File: src/rtl/fft_frame_ctrl.sv
// Frame-level flow controller in front of the stage-0 FFT datapath: accepts 16-sample
// beats, bounds the number of frames in flight and flags stream errors. Samples pass as raw bits.
module fft_frame_ctrl #(
  parameter int NUM_BEATS    = 32,
  parameter int MAX_INFLIGHT = 2,
  parameter int DW           = 9,
  localparam int BW = $clog2(NUM_BEATS),
  localparam int IW = $clog2(MAX_INFLIGHT + 1)
) (
  input  logic                 clk,
  input  logic                 rstn,
  input  logic                 frame_en,
  input  logic                 s_valid,
  output logic                 s_ready,
  input  logic [15:0][DW-1:0]  s_din_i,
  input  logic [15:0][DW-1:0]  s_din_q,
  output logic                 din_valid,
  output logic [15:0][DW-1:0]  din_i,
  output logic [15:0][DW-1:0]  din_q,
  output logic [BW-1:0]        beat_idx,
  output logic                 frame_start,
  input  logic                 valid_out,
  output logic                 frame_done,
  output logic [IW-1:0]        inflight,
  output logic                 busy,
  input  logic                 err_clr,
  output logic                 err_gap,
  output logic                 err_spur
);

  typedef enum logic [0:0] {IDLE = 1'b0, LOAD = 1'b1} state_t;

  localparam logic [BW-1:0] LAST_BEAT = BW'(NUM_BEATS - 1);
  localparam logic [IW-1:0] MAX_IF    = IW'(MAX_INFLIGHT);

  state_t              state_r, state_s;
  logic [BW-1:0]       in_cnt_r, in_cnt_s;
  logic [BW-1:0]       out_cnt_r, out_cnt_s;
  logic [IW-1:0]       inflight_r, inflight_s;
  logic                xfer_s, first_s, last_s, count_out_s, done_s;
  logic                gap_set_s, spur_set_s, err_gap_s, err_spur_s;
  logic                err_gap_r, err_spur_r;
  logic                din_valid_r, frame_start_r, frame_done_r, busy_r;
  logic [BW-1:0]       beat_idx_r;
  logic [15:0][DW-1:0] din_i_r, din_q_r;

  // Next-state, counter and error-flag logic.
  always_comb begin
    xfer_s      = s_valid & (state_r == LOAD);
    first_s     = xfer_s & (in_cnt_r == {BW{1'b0}});
    last_s      = xfer_s & (in_cnt_r == LAST_BEAT);
    count_out_s = valid_out & (inflight_r != {IW{1'b0}});
    done_s      = count_out_s & (out_cnt_r == LAST_BEAT);
    gap_set_s   = (state_r == LOAD) & ~s_valid & (in_cnt_r != {BW{1'b0}});
    spur_set_s  = valid_out & (inflight_r == {IW{1'b0}});

    inflight_s = inflight_r;
    case ({first_s, done_s})
      2'b10:   inflight_s = inflight_r + IW'(1'b1);
      2'b01:   inflight_s = inflight_r - IW'(1'b1);
      default: inflight_s = inflight_r;
    endcase

    // A frame is only left at its last beat, so frame_en dropping never truncates it.
    state_s = state_r;
    case (state_r)
      IDLE: begin
        if (frame_en && (inflight_r < MAX_IF)) state_s = LOAD;
        else                                   state_s = IDLE;
      end
      LOAD: begin
        if (last_s && !(frame_en && (inflight_s < MAX_IF))) state_s = IDLE;
        else                                                  state_s = LOAD;
      end
      default: state_s = IDLE;
    endcase

    in_cnt_s = in_cnt_r;
    if (state_r == IDLE) in_cnt_s = {BW{1'b0}};
    else if (xfer_s)     in_cnt_s = last_s ? {BW{1'b0}} : in_cnt_r + BW'(1'b1);
    else                 in_cnt_s = in_cnt_r;

    out_cnt_s = out_cnt_r;
    if (count_out_s) out_cnt_s = done_s ? {BW{1'b0}} : out_cnt_r + BW'(1'b1);
    else             out_cnt_s = out_cnt_r;

    // Setting an error wins over clearing it in the same cycle.
    err_gap_s = err_gap_r;
    if (gap_set_s)    err_gap_s = 1'b1;
    else if (err_clr) err_gap_s = 1'b0;
    else              err_gap_s = err_gap_r;

    err_spur_s = err_spur_r;
    if (spur_set_s)   err_spur_s = 1'b1;
    else if (err_clr) err_spur_s = 1'b0;
    else              err_spur_s = err_spur_r;
  end

  // Control state, counters and sticky error flags.
  always_ff @(posedge clk or negedge rstn) begin
    if (!rstn) begin
      state_r    <= IDLE;
      in_cnt_r   <= {BW{1'b0}};
      out_cnt_r  <= {BW{1'b0}};
      inflight_r <= {IW{1'b0}};
      err_gap_r  <= 1'b0;
      err_spur_r <= 1'b0;
    end else begin
      state_r    <= state_s;
      in_cnt_r   <= in_cnt_s;
      out_cnt_r  <= out_cnt_s;
      inflight_r <= inflight_s;
      err_gap_r  <= err_gap_s;
      err_spur_r <= err_spur_s;
    end
  end

  // Registered beat handoff and status pulses toward the datapath.
  always_ff @(posedge clk or negedge rstn) begin
    if (!rstn) begin
      din_valid_r   <= 1'b0;
      din_i_r       <= {(16*DW){1'b0}};
      din_q_r       <= {(16*DW){1'b0}};
      beat_idx_r    <= {BW{1'b0}};
      frame_start_r <= 1'b0;
      frame_done_r  <= 1'b0;
      busy_r        <= 1'b0;
    end else begin
      din_valid_r   <= xfer_s;
      frame_start_r <= first_s;
      frame_done_r  <= done_s;
      busy_r        <= (state_s == LOAD) | (inflight_s != {IW{1'b0}});
      if (xfer_s) begin
        din_i_r    <= s_din_i;
        din_q_r    <= s_din_q;
        beat_idx_r <= in_cnt_r;
      end else begin
        din_i_r    <= din_i_r;
        din_q_r    <= din_q_r;
        beat_idx_r <= beat_idx_r;
      end
    end
  end

  assign s_ready     = (state_r == LOAD);
  assign din_valid   = din_valid_r;
  assign din_i       = din_i_r;
  assign din_q       = din_q_r;
  assign beat_idx    = beat_idx_r;
  assign frame_start = frame_start_r;
  assign frame_done  = frame_done_r;
  assign inflight    = inflight_r;
  assign busy        = busy_r;
  assign err_gap     = err_gap_r;
  assign err_spur    = err_spur_r;

endmodule
File: config.mk
export PLATFORM = ihp-sg13g2
export DESIGN_NAME = fft_frame_ctrl
export DESIGN_NICKNAME = d
export VERILOG_FILES = /design/src/rtl/fft_frame_ctrl.sv
export SDC_FILE = /design/constraint.sdc
export NUM_CORES = 1
export LEC_CHECK = 0
export ABC_CLOCK_PERIOD_IN_PS = 2070
export BUFFER_PORTS_ARGS = -buffer_cell sg13g2_buf_2
export CAP_MARGIN = 20
export CORE_ASPECT_RATIO = 2
export CORE_MARGIN = 20
export CORE_UTILIZATION = 39
export DETAILED_ROUTE_END_ITERATION = 6
export PLACE_DENSITY = 0.72
export SYNTH_ARGS = -nofsm -noshare
export SYNTH_HDL_FRONTEND = slang
export SYNTH_SLANG_ARGS = --single-unit
export TNS_END_PERCENT = 10
File: constraint.sdc
create_clock -name clk -period 2.07 [get_ports clk]
set_clock_uncertainty 0.1 [all_clocks]
set_input_delay 0.207 -clock clk [delete_from_list [all_inputs] [get_ports clk]]
set_output_delay 0.207 -clock clk [all_outputs]
set_load 0.05 [all_outputs]
# Word-level counts from Yosys, hierarchy flattened
# Cells that the tools add are included.
[totals] ff_bits=312 wordCells=87 inputBits=294
[op_classes] eq_ne=5 reduce_logical=11 magnitude_cmp=2 muxes=11 n_addsub=4 bitwise_logic=11
[op_table] op="$mux 5" count=4
[op_table] op="$add 5x1->5 const B" count=2
[op_table] op="$eq 5x5->1 const B" count=2
[op_table] op="$and 1x1->1" count=8
[op_table] op="$reduce_bool 2->1" count=4
[op_table] op="$logic_not 5->1" count=1
[op_table] op="$mux 1" count=5
[op_table] op="$reduce_bool 5->1" count=1
[op_table] op="$lt 2x2->1 const B" count=2
[op_table] op="$pmux 2 s2" count=1
[op_table] op="$logic_and 1x1->1" count=3
[op_table] op="$add 2x1->2 const B" count=1
[op_table] op="$eq 2x1->1 const B" count=1
[op_table] op="$eq 2x2->1 const B" count=1
[op_table] op="$logic_not 2->1" count=1
[op_table] op="$ne 2x1->1 const B" count=1
[op_table] op="$not 1->1" count=2
[op_table] op="$pmux 1 s2" count=1
[op_table] op="$sub 2x1->2 const B" count=1
[op_table] op="$logic_not 1->1" count=1
[op_table] op="$or 1x1->1" count=1

# Depth between registers and ports, before layout
# Gate-level depths: netlist (run 1).
[logic_depth] depth_word=12 ltp_mapped=9 mapped_depth_nobuf=6

# Least setup slack after synthesis (run 1)
# Ideal clock, no wire load.
[synth_timing] path_type="flip-flop to flip-flop" from="register state_r, in the netlist s_ready" to="register din_i_r (netlist bit din_i[0])" path_slack_ns=0.736 setup_ns=0.123 n_path_buf=5 arrival_time_ns=1.111 required_ns=1.847 path_stages_with_launch=9 synth_period_minus_slack_ns=1.334 cell_sequence="dfrbpq_1 -> buf_8 -> nand2_2 -> buf_8 -> inv_8 -> buf_8 -> buf_4 -> buf_2 -> mux2_1"
[synth_between] elab_chain_len=1
[synth_rtl] element="from (decl)" line_no="36" rtl="state_t state_r, state_s;"
[synth_rtl] element="from (signal assigned)" line_no="109" rtl="state_r <= state_s;"
[synth_rtl] element="$and 1x1->1" line_no="49" rtl="xfer_s = s_valid & (state_r == LOAD);"
[synth_rtl] element="to (signal assigned)" line_no="122" rtl="din_i_r <= {(16*DW){1'b0}};"
[synth_rtl] element="to (signal assigned)" line_no="134" rtl="din_i_r <= s_din_i;"
[synth_rtl] element="to (signal assigned)" line_no="138" rtl="din_i_r <= din_i_r;"
[synth_rtl] element="to (decl)" line_no="45" rtl="logic [15:0][DW-1:0] din_i_r, din_q_r;"
# Every way passes these cells.
# A chain may end at the register's enable or synchronous reset.

# Worst setup path in the final report (run 1)
[layout_timing] from="register state_r, in the netlist s_ready" to="register din_q_r (netlist bit din_q[107])"
[layout_between] elab_chain_len=1
[layout_rtl] element="$and 1x1->1" line_no="49"
[layout_rtl] element="to (signal assigned)" line_no="123" rtl="din_q_r <= {(16*DW){1'b0}};"
[layout_rtl] element="to (signal assigned)" line_no="135" rtl="din_q_r <= s_din_q;"
[layout_rtl] element="to (signal assigned)" line_no="139" rtl="din_q_r <= din_q_r;"
[layout_rtl] element="to (decl)" line_no="45"
# Every way passes these cells.

==> results of run 1 <==
[registers in the layout (all words and copies together) (netlist names), 2 cells and up]
name,count
in_cnt_r,5
out_cnt_r,5
din_q,144
din_i,144
beat_idx,5
inflight,2
[layer usage]
layer / part of all wire, % / wire length, um / vias to the layer above / track usage [%]
Metal1: - / - / 4799 / -
Metal2: 51 / 36000 / 4974 / 27.2
Metal4: 4.6 / 3270 / 0 / 0.665
Metal3: 45 / 31600 / 361 / 17.1
Metal5: 0 / 0 / - / 0
[cell families after synthesis]
kind of cell,count (synthesis)
flops,312
mux,291
xor+xnor,14
buf+inv,47
simple gates,37
compound gates,13
[final cells by class]
cell class / count / area, um2
inverters: 9 / 61.7
fillers: 2288 / 20300
repair buffers: 996 / 10900
clock buffers: 49 / 2220
flip-flops and latches: 312 / 15300
multi-input cells: 355 / 5970
[cells in the final DEF (no fill, tap or decap), types with 3 or more instances in the layout]
| master | netlist | routed |
|---|---|---|
| a21o_1 | 3 | 3 |
| and2_1 | 5 | 5 |
| buf_1 | 0 | 113 |
| buf_16 | 0 | 49 |
| buf_2 | 30 | 601 |
| dfrbpq_1 | 312 | 312 |
| dlygate4sd3_1 | 0 | 280 |
| inv_1 | 8 | 8 |
| mux2_1 | 291 | 291 |
| nand2_1 | 10 | 10 |
| nand3_1 | 4 | 4 |
| nand4_1 | 5 | 5 |
| nor2_1 | 3 | 3 |
| o21ai_1 | 6 | 6 |
| xnor2_1 | 10 | 10 |
| xor2_1 | 4 | 4 |
[power by group through the flow]
stage                     sequential (mW)  combinational, mW  clock [mW]
after floorplan                      11.3              0.927           0
after global placement               9.82               3.82           0
after detailed placement             9.83               3.85           0
after CTS                            9.79               4.13        5.22
after global routing                 9.92               4.46        5.48
final                                9.84               4.29        5.26
[worst max path at each step]
stage | slack [ps] | cells after the start | to
6_report | 230 | 7 | din_q[107]
3_5_place_dp | 170 | 8 | din_i[93]
3_3_place_gp | 560 | 7 | din_i[17]
2_1_floorplan | 740 | 8 | din_i[0]
5_1_grt | 110 | 7 | din_i[93]
4_1_cts | 220 | 7 | din_i[93]
[critical path, cell delays in order, from the launching register on]
cell and delay, ps:
dfrbpq_1 240, nand2_2 210, inv_8 50, buf_8 70, buf_1 270, buf_1 260
buf_1 260, mux2_1 240
[metrics by stage]
step	utilization (%)	hold slack, ps	area (um2)	cells	setup WS (ps)
3_3_place_gp	50.4	171	27600	1390	561
2_1_floorplan	-	160	21700	714	736
3_5_place_dp	50.4	173	27600	1392	169
4_1_cts	61.2	0.313	33500	1667	225
5_1_grt	62.9	-7.09	34400	1721	111
6_report	62.9	44.5	34400	1721	233
[timing repair]
item / in CTS / in global routing
hold endpoints to repair: 226 / 54
endpoints found under the setup margin: 0 / 0
gates resized for setup: 0 / 0
setup buffers: 0 / 0
hold buffers: 226 / 54
==> results.sh, run 1 <==
export IMPL_rr_startpoint="s_ready"
export IMPL_antenna_cells=0
export IMPL_synth_compound_area_share_pct=0.609
export IMPL_power_switching_mw=4.95
export IMPL_setup_tns_ps=0
export IMPL_worstSetupPathType="reg -> reg"
export IMPL_setup_viol=0
export IMPL_ir_drop_v=0.00596
export IMPL_cts_tree="done"
export IMPL_p_comb_share_pct=22.1
export IMPL_syn_inst=714
export IMPL_fin_crit_ps=1840
export IMPL_die_x_um=207
export IMPL_avgSynthCellArea_um2=30.4
export IMPL_power_internal_mw=14.4
export IMPL_vias_per_cell=5.89
export IMPL_cts_sinks=312
export IMPL_drt_pass1_iterations=4
export IMPL_clk_latency_ps=270
export IMPL_port_buffers=595
export IMPL_yosys_area_share_xor_xnor_pct=0.935
export IMPL_vias=10100
export IMPL_syn_nets=1008
export IMPL_synth_warnings=1
export IMPL_cts_root_buf="buf_16"
export IMPL_crit_fanout=8
export IMPL_routed_wl_um=70900
export IMPL_r2r_setup_slack_ps=230
export IMPL_drtIter0Drc=556
export IMPL_grt_pass1_vias=10300
export IMPL_htreeDepth=3
export IMPL_clock_path_buffers=3
export IMPL_whs_path_depth=2
export IMPL_hold_viol_final=0
export IMPL_gp_congestion=0.672
export IMPL_period_share_pct=88.7
export IMPL_worstReg2RegEnd="din_q[107]"
export IMPL_max_clock_freq_mhz=544
export IMPL_num_nets_final=2016
export IMPL_drv_fanout=0
export IMPL_grt_max_degree=9
export IMPL_hold_end="din_q[123]"
export IMPL_cts_made_buffers=48
export IMPL_grt_pass1_wl_um=91700
export IMPL_p_clk_share_pct=27.1
export IMPL_antenna_found_initial=0
export IMPL_outcome="completed"
export IMPL_track_usage_pct=11.0
export IMPL_tap_cells=0
export IMPL_hp_class="in -> reg"
export IMPL_clkTransAtPathRegs_ps=30
export IMPL_ioPinCount=596
export IMPL_synth_cell_types=25
export IMPL_seq_power_share_pct=50.8
export IMPL_die_h_um=374
export IMPL_reg2reg_depth=7
export IMPL_p_leak_nw=1680
export IMPL_synthSimpleGateAreaFrac_pct=1.61
export IMPL_worstHoldStart="s_din_q[123]"
export IMPL_p_sw_share_pct=25.5
export IMPL_dp_hpwl_um=47100
export IMPL_netlist_top_cells_area="dfrbpq_1 (70%), mux2_1 (24%), buf_2 (1.3%)"
export IMPL_endpoint_kind="flop"
export IMPL_routedWlPerCell_um=41.2
export IMPL_core_area_mm2=0.0548
export IMPL_worstPathArrival_ps=1870
export IMPL_netlist_area_leader_share_pct=70.3
export IMPL_grt_ovfl_total=0
export IMPL_drv_slew=0
export IMPL_start_util_pct=39.7
export IMPL_synth_largest_area_cell="dfrbpq_1"
export IMPL_drive_above_1_share_pct=38.1
export IMPL_power_density_mw_per_mm2=563
export IMPL_synth_seq_cells=312
export IMPL_startpoint_type="flop"
export IMPL_drtAntennaViolNets=0
export IMPL_synth_comb_area_leader="multiplexers"
export IMPL_cap_violations=0
export IMPL_finalPower_mw=19.4
export IMPL_worst_slew_pin_slew_ps=332
export IMPL_ys_flop_type="dfrbpq_1"
export IMPL_yosysSeqAreaShare_pct=70.3
export IMPL_yosysMostFrequentCell="dfrbpq_1"
export IMPL_synthMuxAreaShare_pct=24.3
export IMPL_synthTopCellsByCount="dfrbpq_1 (312), mux2_1 (291), buf_2 (30)"
export IMPL_synth_cell_area_mm2=0.0217
export IMPL_required_ps=2110
export IMPL_drc=0
export IMPL_rsz0062_at_grt="no"
export IMPL_area_growth_synth_to_final_pct=58.4
export IMPL_startpoint="s_ready"
export IMPL_rows=87
export IMPL_slew_headroom_pct=86.8
export IMPL_die_area_mm2=0.0774
Note: power is estimated with default switching activity, not from simulation.
==> run 2: changes to the inputs <==
CORE_UTILIZATION = 51   (was 39)
PLACE_DENSITY = 0.9   (was 0.72)
==> run 2 against run 1 <==
Net effect:
- global-route usage is 1.4 points higher
- wire length fell by 13%
- clock-buffer cell count unchanged
- clock power down 2%
- critical path depth stayed put
- first-iteration DRC count up 10%
- sequential share of layout area increased by 6.1 points
- worst hold slack worse by 7.5 ps
- cell count shrank 15%
- flip-flop and latch count unchanged
- via count shrank 13%
- critical path type unchanged
- critical endpoint is now din_i[59]
- largest power group unchanged
==> results.sh, run 2 (synthesis gave the netlist of run 1 again) <==
export IMPL_outcome="completed"
export IMPL_reg2reg_depth=7
export IMPL_antenna_found_initial=0
export IMPL_rsz0062_at_grt="no"
export IMPL_area_growth_synth_to_final_pct=39.2
export IMPL_drtIter0Drc=613
export IMPL_num_nets_final=1758
export IMPL_grt_max_degree=9
export IMPL_crit_fanout=8
export IMPL_drive_above_1_share_pct=44.8
export IMPL_worstPathCellList="nand2_2 -> inv_8 -> buf_2 -> buf_2 -> buf_1 -> buf_1 -> mux2_1"
export IMPL_rows=76
export IMPL_vias=8864
export IMPL_clock_path_buffers=3
export IMPL_antenna_cells=0
export IMPL_htreeDepth=3
export IMPL_clkTransAtPathRegs_ps=20
export IMPL_ir_drop_v=0.00811
export IMPL_finalPower_mw=18.9
export IMPL_fin_crit_ps=1670
export IMPL_drtAntennaViolNets=0
export IMPL_die_x_um=186
export IMPL_setup_tns_ps=0
export IMPL_grt_ovfl_total=0
export IMPL_gp_congestion=0.662
export IMPL_worstSetupPathType="reg -> reg"
export IMPL_p_leak_nw=1050
export IMPL_cts_made_buffers=48
export IMPL_cts_tree="done"
export IMPL_cts_setup_buffers=0
export IMPL_startpoint_type="flop"
export IMPL_most_common_layout_cells="buf_2 (600), dfrbpq_1 (312), mux2_1 (291), buf_1 (108), buf_16 (49)"
export IMPL_max_clock_freq_mhz=600
export IMPL_period_share_pct=80.5
export IMPL_hp_class="in -> reg"
export IMPL_grt_pass1_wl_um=82500
export IMPL_die_area_mm2=0.0617
export IMPL_grt_pass1_vias=9060
export IMPL_vias_per_cell=6.06
export IMPL_fin_cells=1463
export IMPL_die_h_um=332
export IMPL_routed_wl_um=61800
export IMPL_core_area_mm2=0.0418
export IMPL_cap_violations=0
export IMPL_port_buffers=595
export IMPL_start_util_pct=52.0
export IMPL_critPathSlowestCell="buf_1"
export IMPL_power_density_mw_per_mm2=626
export IMPL_drc=0
export IMPL_drv_slew=0
export IMPL_wirelength_metal2_um=31600
export IMPL_dpl_cell_count=1386
export IMPL_wl_metal4_um=2290
export IMPL_setup_viol=0
export IMPL_track_usage_pct=12.3
export IMPL_endpoint_kind="flop"
export IMPL_tap_cells=0
export IMPL_whs_path_depth=2
export IMPL_worstPathArrival_ps=1700
export IMPL_routedWlPerCell_um=42.3
export IMPL_cts_sinks=312
export IMPL_drt_pass1_iterations=4
export IMPL_slew_headroom_pct=89.1
export IMPL_ioPinCount=596
export IMPL_dp_hpwl_um=46600
export IMPL_cts_root_buf="buf_16"
export IMPL_hold_viol_final=0
export IMPL_mostFrequentLayoutCell="buf_2"
export IMPL_cts_resized=0
export IMPL_clk_latency_ps=260
export IMPL_drv_fanout=0
export IMPL_wl_metal3_um=28000
export IMPL_worst_slew_pin_slew_ps=274
export IMPL_required_ps=2100
export IMPL_slowest_delay_ps=270
export IMPL_ctsHoldBuffers=14
-- run 2: changes by cell type in the layout (fill, tap and decap cells not counted), sizes merged --
cell         delta
buf             -6
dlygate4sd3   -252
-- run 2: report_power, final --
part	internal [mW]	switching, mW
clock network	3.44	1.73
registers	9.38	0.467
logic	1.36	2.56
-- run 2: area by class of cell --
class                      count  area (um2)
clock buffer                  49        2220
multi-input combinational    355        5970
timing repair buffer         738        6720
sequential                   312       15300
inverter                       9        61.7
fill                        1484       11500
-- run 2: critical path, delay by kind of cell, from the launching register on --
kind,cells,cell delay (ps)
flip-flops,1,230
multiplexers,1,250
buffers and inverters,5,760
AND/OR/NAND/NOR,1,200
-- run 2: path summary, 6_finish.rpt --
kind | endpoint | slack [ps] | start
hold reg to reg | beat_idx[3] | 180 | beat_idx[3]
min in group asynchronous | din_q[97] | 350 | rstn
setup / recovery | din_i[59] | 400 | s_ready
max in group asynchronous | din_q[47] | 950 | rstn
hold / removal | din_q[21] | 40 | s_din_q[21]
setup reg to reg | din_i[59] | 400 | s_ready
-- run 2: routing by layer --
| metal | GRT usage (%) | up-vias | part of all wire [%] |
|---|---|---|---|
| Metal4 | 0.607 | 2 | 3.7 |
| Metal3 | 19.4 | 285 | 45 |
| Metal2 | 30.3 | 4292 | 51 |
| Metal1 | - | 4285 | - |
| Metal5 | 0 | - | 0.0032 |
-- run 2: per-stage QoR --
| stage | setup WS [ps] | hold slack (ps) | cell area (um2) | utilization [%] |
|---|---|---|---|---|
| 6_report | 403 | 37.0 | 30300 | 72.4 |
| 5_1_grt | 315 | 0.134 | 30300 | 72.4 |
| 4_1_cts | 449 | 0.0904 | 30000 | 71.9 |
| 3_5_place_dp | 382 | 173 | 27600 | 66.0 |
| 3_3_place_gp | 448 | 174 | 27600 | 66.0 |
| 2_1_floorplan | 736 | 160 | 21700 | - |
==> run 3: changes to the inputs <==
ABC_CLOCK_PERIOD_IN_PS = 1750   (was 2070)
CORE_UTILIZATION = 48   (was 51)
PLACE_DENSITY = 0.85   (was 0.9)
clock period = 1.75 ns   (was 2.07 ns; I/O delays follow)
==> run 3 against run 2 <==
Net effect:
- combinational power up 31%
- worst setup slack worse by 170 ps
- clock power up 20%
- worst hold slack worse by 2.0 ps
- critical path type unchanged
- highest routed layer unchanged
==> results.sh, run 3 (synthesis gave the netlist of run 1 again) <==
export IMPL_outcome="completed"
export IMPL_worstPathCellList="nand2_2 -> inv_8 -> buf_8 -> buf_1 -> buf_1 -> mux2_1"
export IMPL_clkTransAtPathRegs_ps=30
export IMPL_rsz0062_at_grt="no"
export IMPL_gp_congestion=0.657
export IMPL_r2r_setup_slack_ps=240
export IMPL_die_area_mm2=0.0649
export IMPL_startpoint_type="flop"
export IMPL_antenna_cells=0
export IMPL_routedWlPerCell_um=43.0
export IMPL_vias=10400
export IMPL_drtAntennaViolNets=0
export IMPL_cap_violations=0
export IMPL_setup_tns_ps=0
export IMPL_track_usage_pct=14.6
export IMPL_critPathSlowestCell="buf_1"
export IMPL_dp_hpwl_um=47000
export IMPL_core_area_mm2=0.0443
export IMPL_htreeDepth=3
export IMPL_cts_setup_buffers=0
export IMPL_required_ps=1790
export IMPL_p_leak_nw=1050
export IMPL_cts_sinks=312
export IMPL_grt_ovfl_total=0
export IMPL_ff_latch_area_mm2=0.0153
export IMPL_slew_headroom_pct=89.0
export IMPL_slowest_delay_ps=280
export IMPL_power_density_mw_per_mm2=669
export IMPL_drv_slew=0
export IMPL_fillers=1290
export IMPL_clock_path_buffers=3
export IMPL_drc=0
export IMPL_drtIter0Drc=744
export IMPL_cts_made_buffers=48
export IMPL_crit_fanout=8
export IMPL_multi_input_area_mm2=0.00597
export IMPL_setup_viol=0
export IMPL_die_h_um=341
export IMPL_die_x_um=190
export IMPL_cp_common_cell="buf_1"
export IMPL_grt_pass1_wl_um=102000
export IMPL_finalPower_mw=23.1
export IMPL_num_nets_final=2012
export IMPL_start_util_pct=49.1
export IMPL_endpoint_kind="flop"
export IMPL_antenna_found_initial=0
export IMPL_cts_resized=0
export IMPL_grt_pass1_vias=10800
export IMPL_fin_crit_ps=1510
export IMPL_hold_viol_final=0
export IMPL_worstSetupPathType="reg -> reg"
export IMPL_drt_pass1_iterations=5
export IMPL_fin_util_pct=77.9
export IMPL_drv_fanout=0
export IMPL_worst_slew_pin_slew_ps=275
export IMPL_vias_per_cell=6.08
export IMPL_cts_tree="done"
export IMPL_rows=78
export IMPL_ir_drop_v=0.00636
export IMPL_port_buffers=595
export IMPL_holdWs_ps=35.0
export IMPL_max_clock_freq_mhz=661
export IMPL_period_share_pct=86.5
export IMPL_tap_cells=0
export IMPL_mostFrequentLayoutCell="buf_2"
export IMPL_worstPathArrival_ps=1550
export IMPL_ioPinCount=596
export IMPL_most_common_layout_cells="buf_2 (608), dfrbpq_1 (312), mux2_1 (291), dlygate4sd3_1 (282), buf_1 (96)"
export IMPL_cts_root_buf="buf_16"
export IMPL_hp_class="in -> reg"
export IMPL_clk_latency_ps=260
export IMPL_grt_max_degree=9
export IMPL_area_growth_synth_to_final_pct=58.7
export IMPL_drive_above_1_share_pct=38.8
export IMPL_routed_wl_um=73900
-- run 3: cell types whose count changed in the layout (fill, tap and decap cells not counted), sizes merged --
cell         before  now
dlygate4sd3      28  282
-- run 3: timing repair --
| item | CTS | global route |
|---|---|---|
| endpoints found under the setup margin | 0 | 0 |
| hold buffers | 281 | 1 |
| endpoints found under the hold margin | 282 | 1 |
-- run 3: layout make-up --
cell class                 count  share of cell area [%]
sequential                   312                    44.3
timing repair buffer         992                    31.8
inverter                       9                   0.179
multi-input combinational    355                    17.3
clock buffer                  49                    6.44
-- run 3: per-layer routing --
metal   GRT usage, %  up-vias  routed length [um]
Metal4         0.672        4                2910
Metal3          22.4      408               33300
Metal5             0        -                  13
Metal2          36.9     5224               37700
Metal1             -     4797                   -
-- run 3: where the power goes --
part / internal (mW) / total [mW] / switching [mW]
clock network: 4.08 / 6.24 / 2.17
logic: 1.94 / 5.13 / 3.20
registers: 11.1 / 11.7 / 0.603
-- run 3: metrics by stage --
step	setup slack [ps]	cell area [um2]	cells
global placement	310	27700	1386
global route	186	34500	1717
finish	237	34500	1717
CTS	286	34500	1716
floorplan	416	21700	714
detailed placement	256	27700	1386
-- run 3: critical path, delay by kind of cell (launching register included) --
family | cells | cell delay, ps
muxes | 1 | 240
DFF | 1 | 220
and+or+nand+nor | 1 | 200
buffers and inverters | 4 | 620
-- run 3: worst paths after layout --
kind | end | cells after the start | startpoint
worst min-delay path | din_q[39] | 2 | s_din_q[39]
min in group asynchronous | din_q[4] | 2 | rstn
worst max register to register | din_i[143] | 6 | s_ready
worst max-delay path | din_i[143] | 6 | s_ready
max in group asynchronous | din_q[9] | 4 | rstn
worst min register to register | out_cnt_r[4] | 1 | out_cnt_r[4]
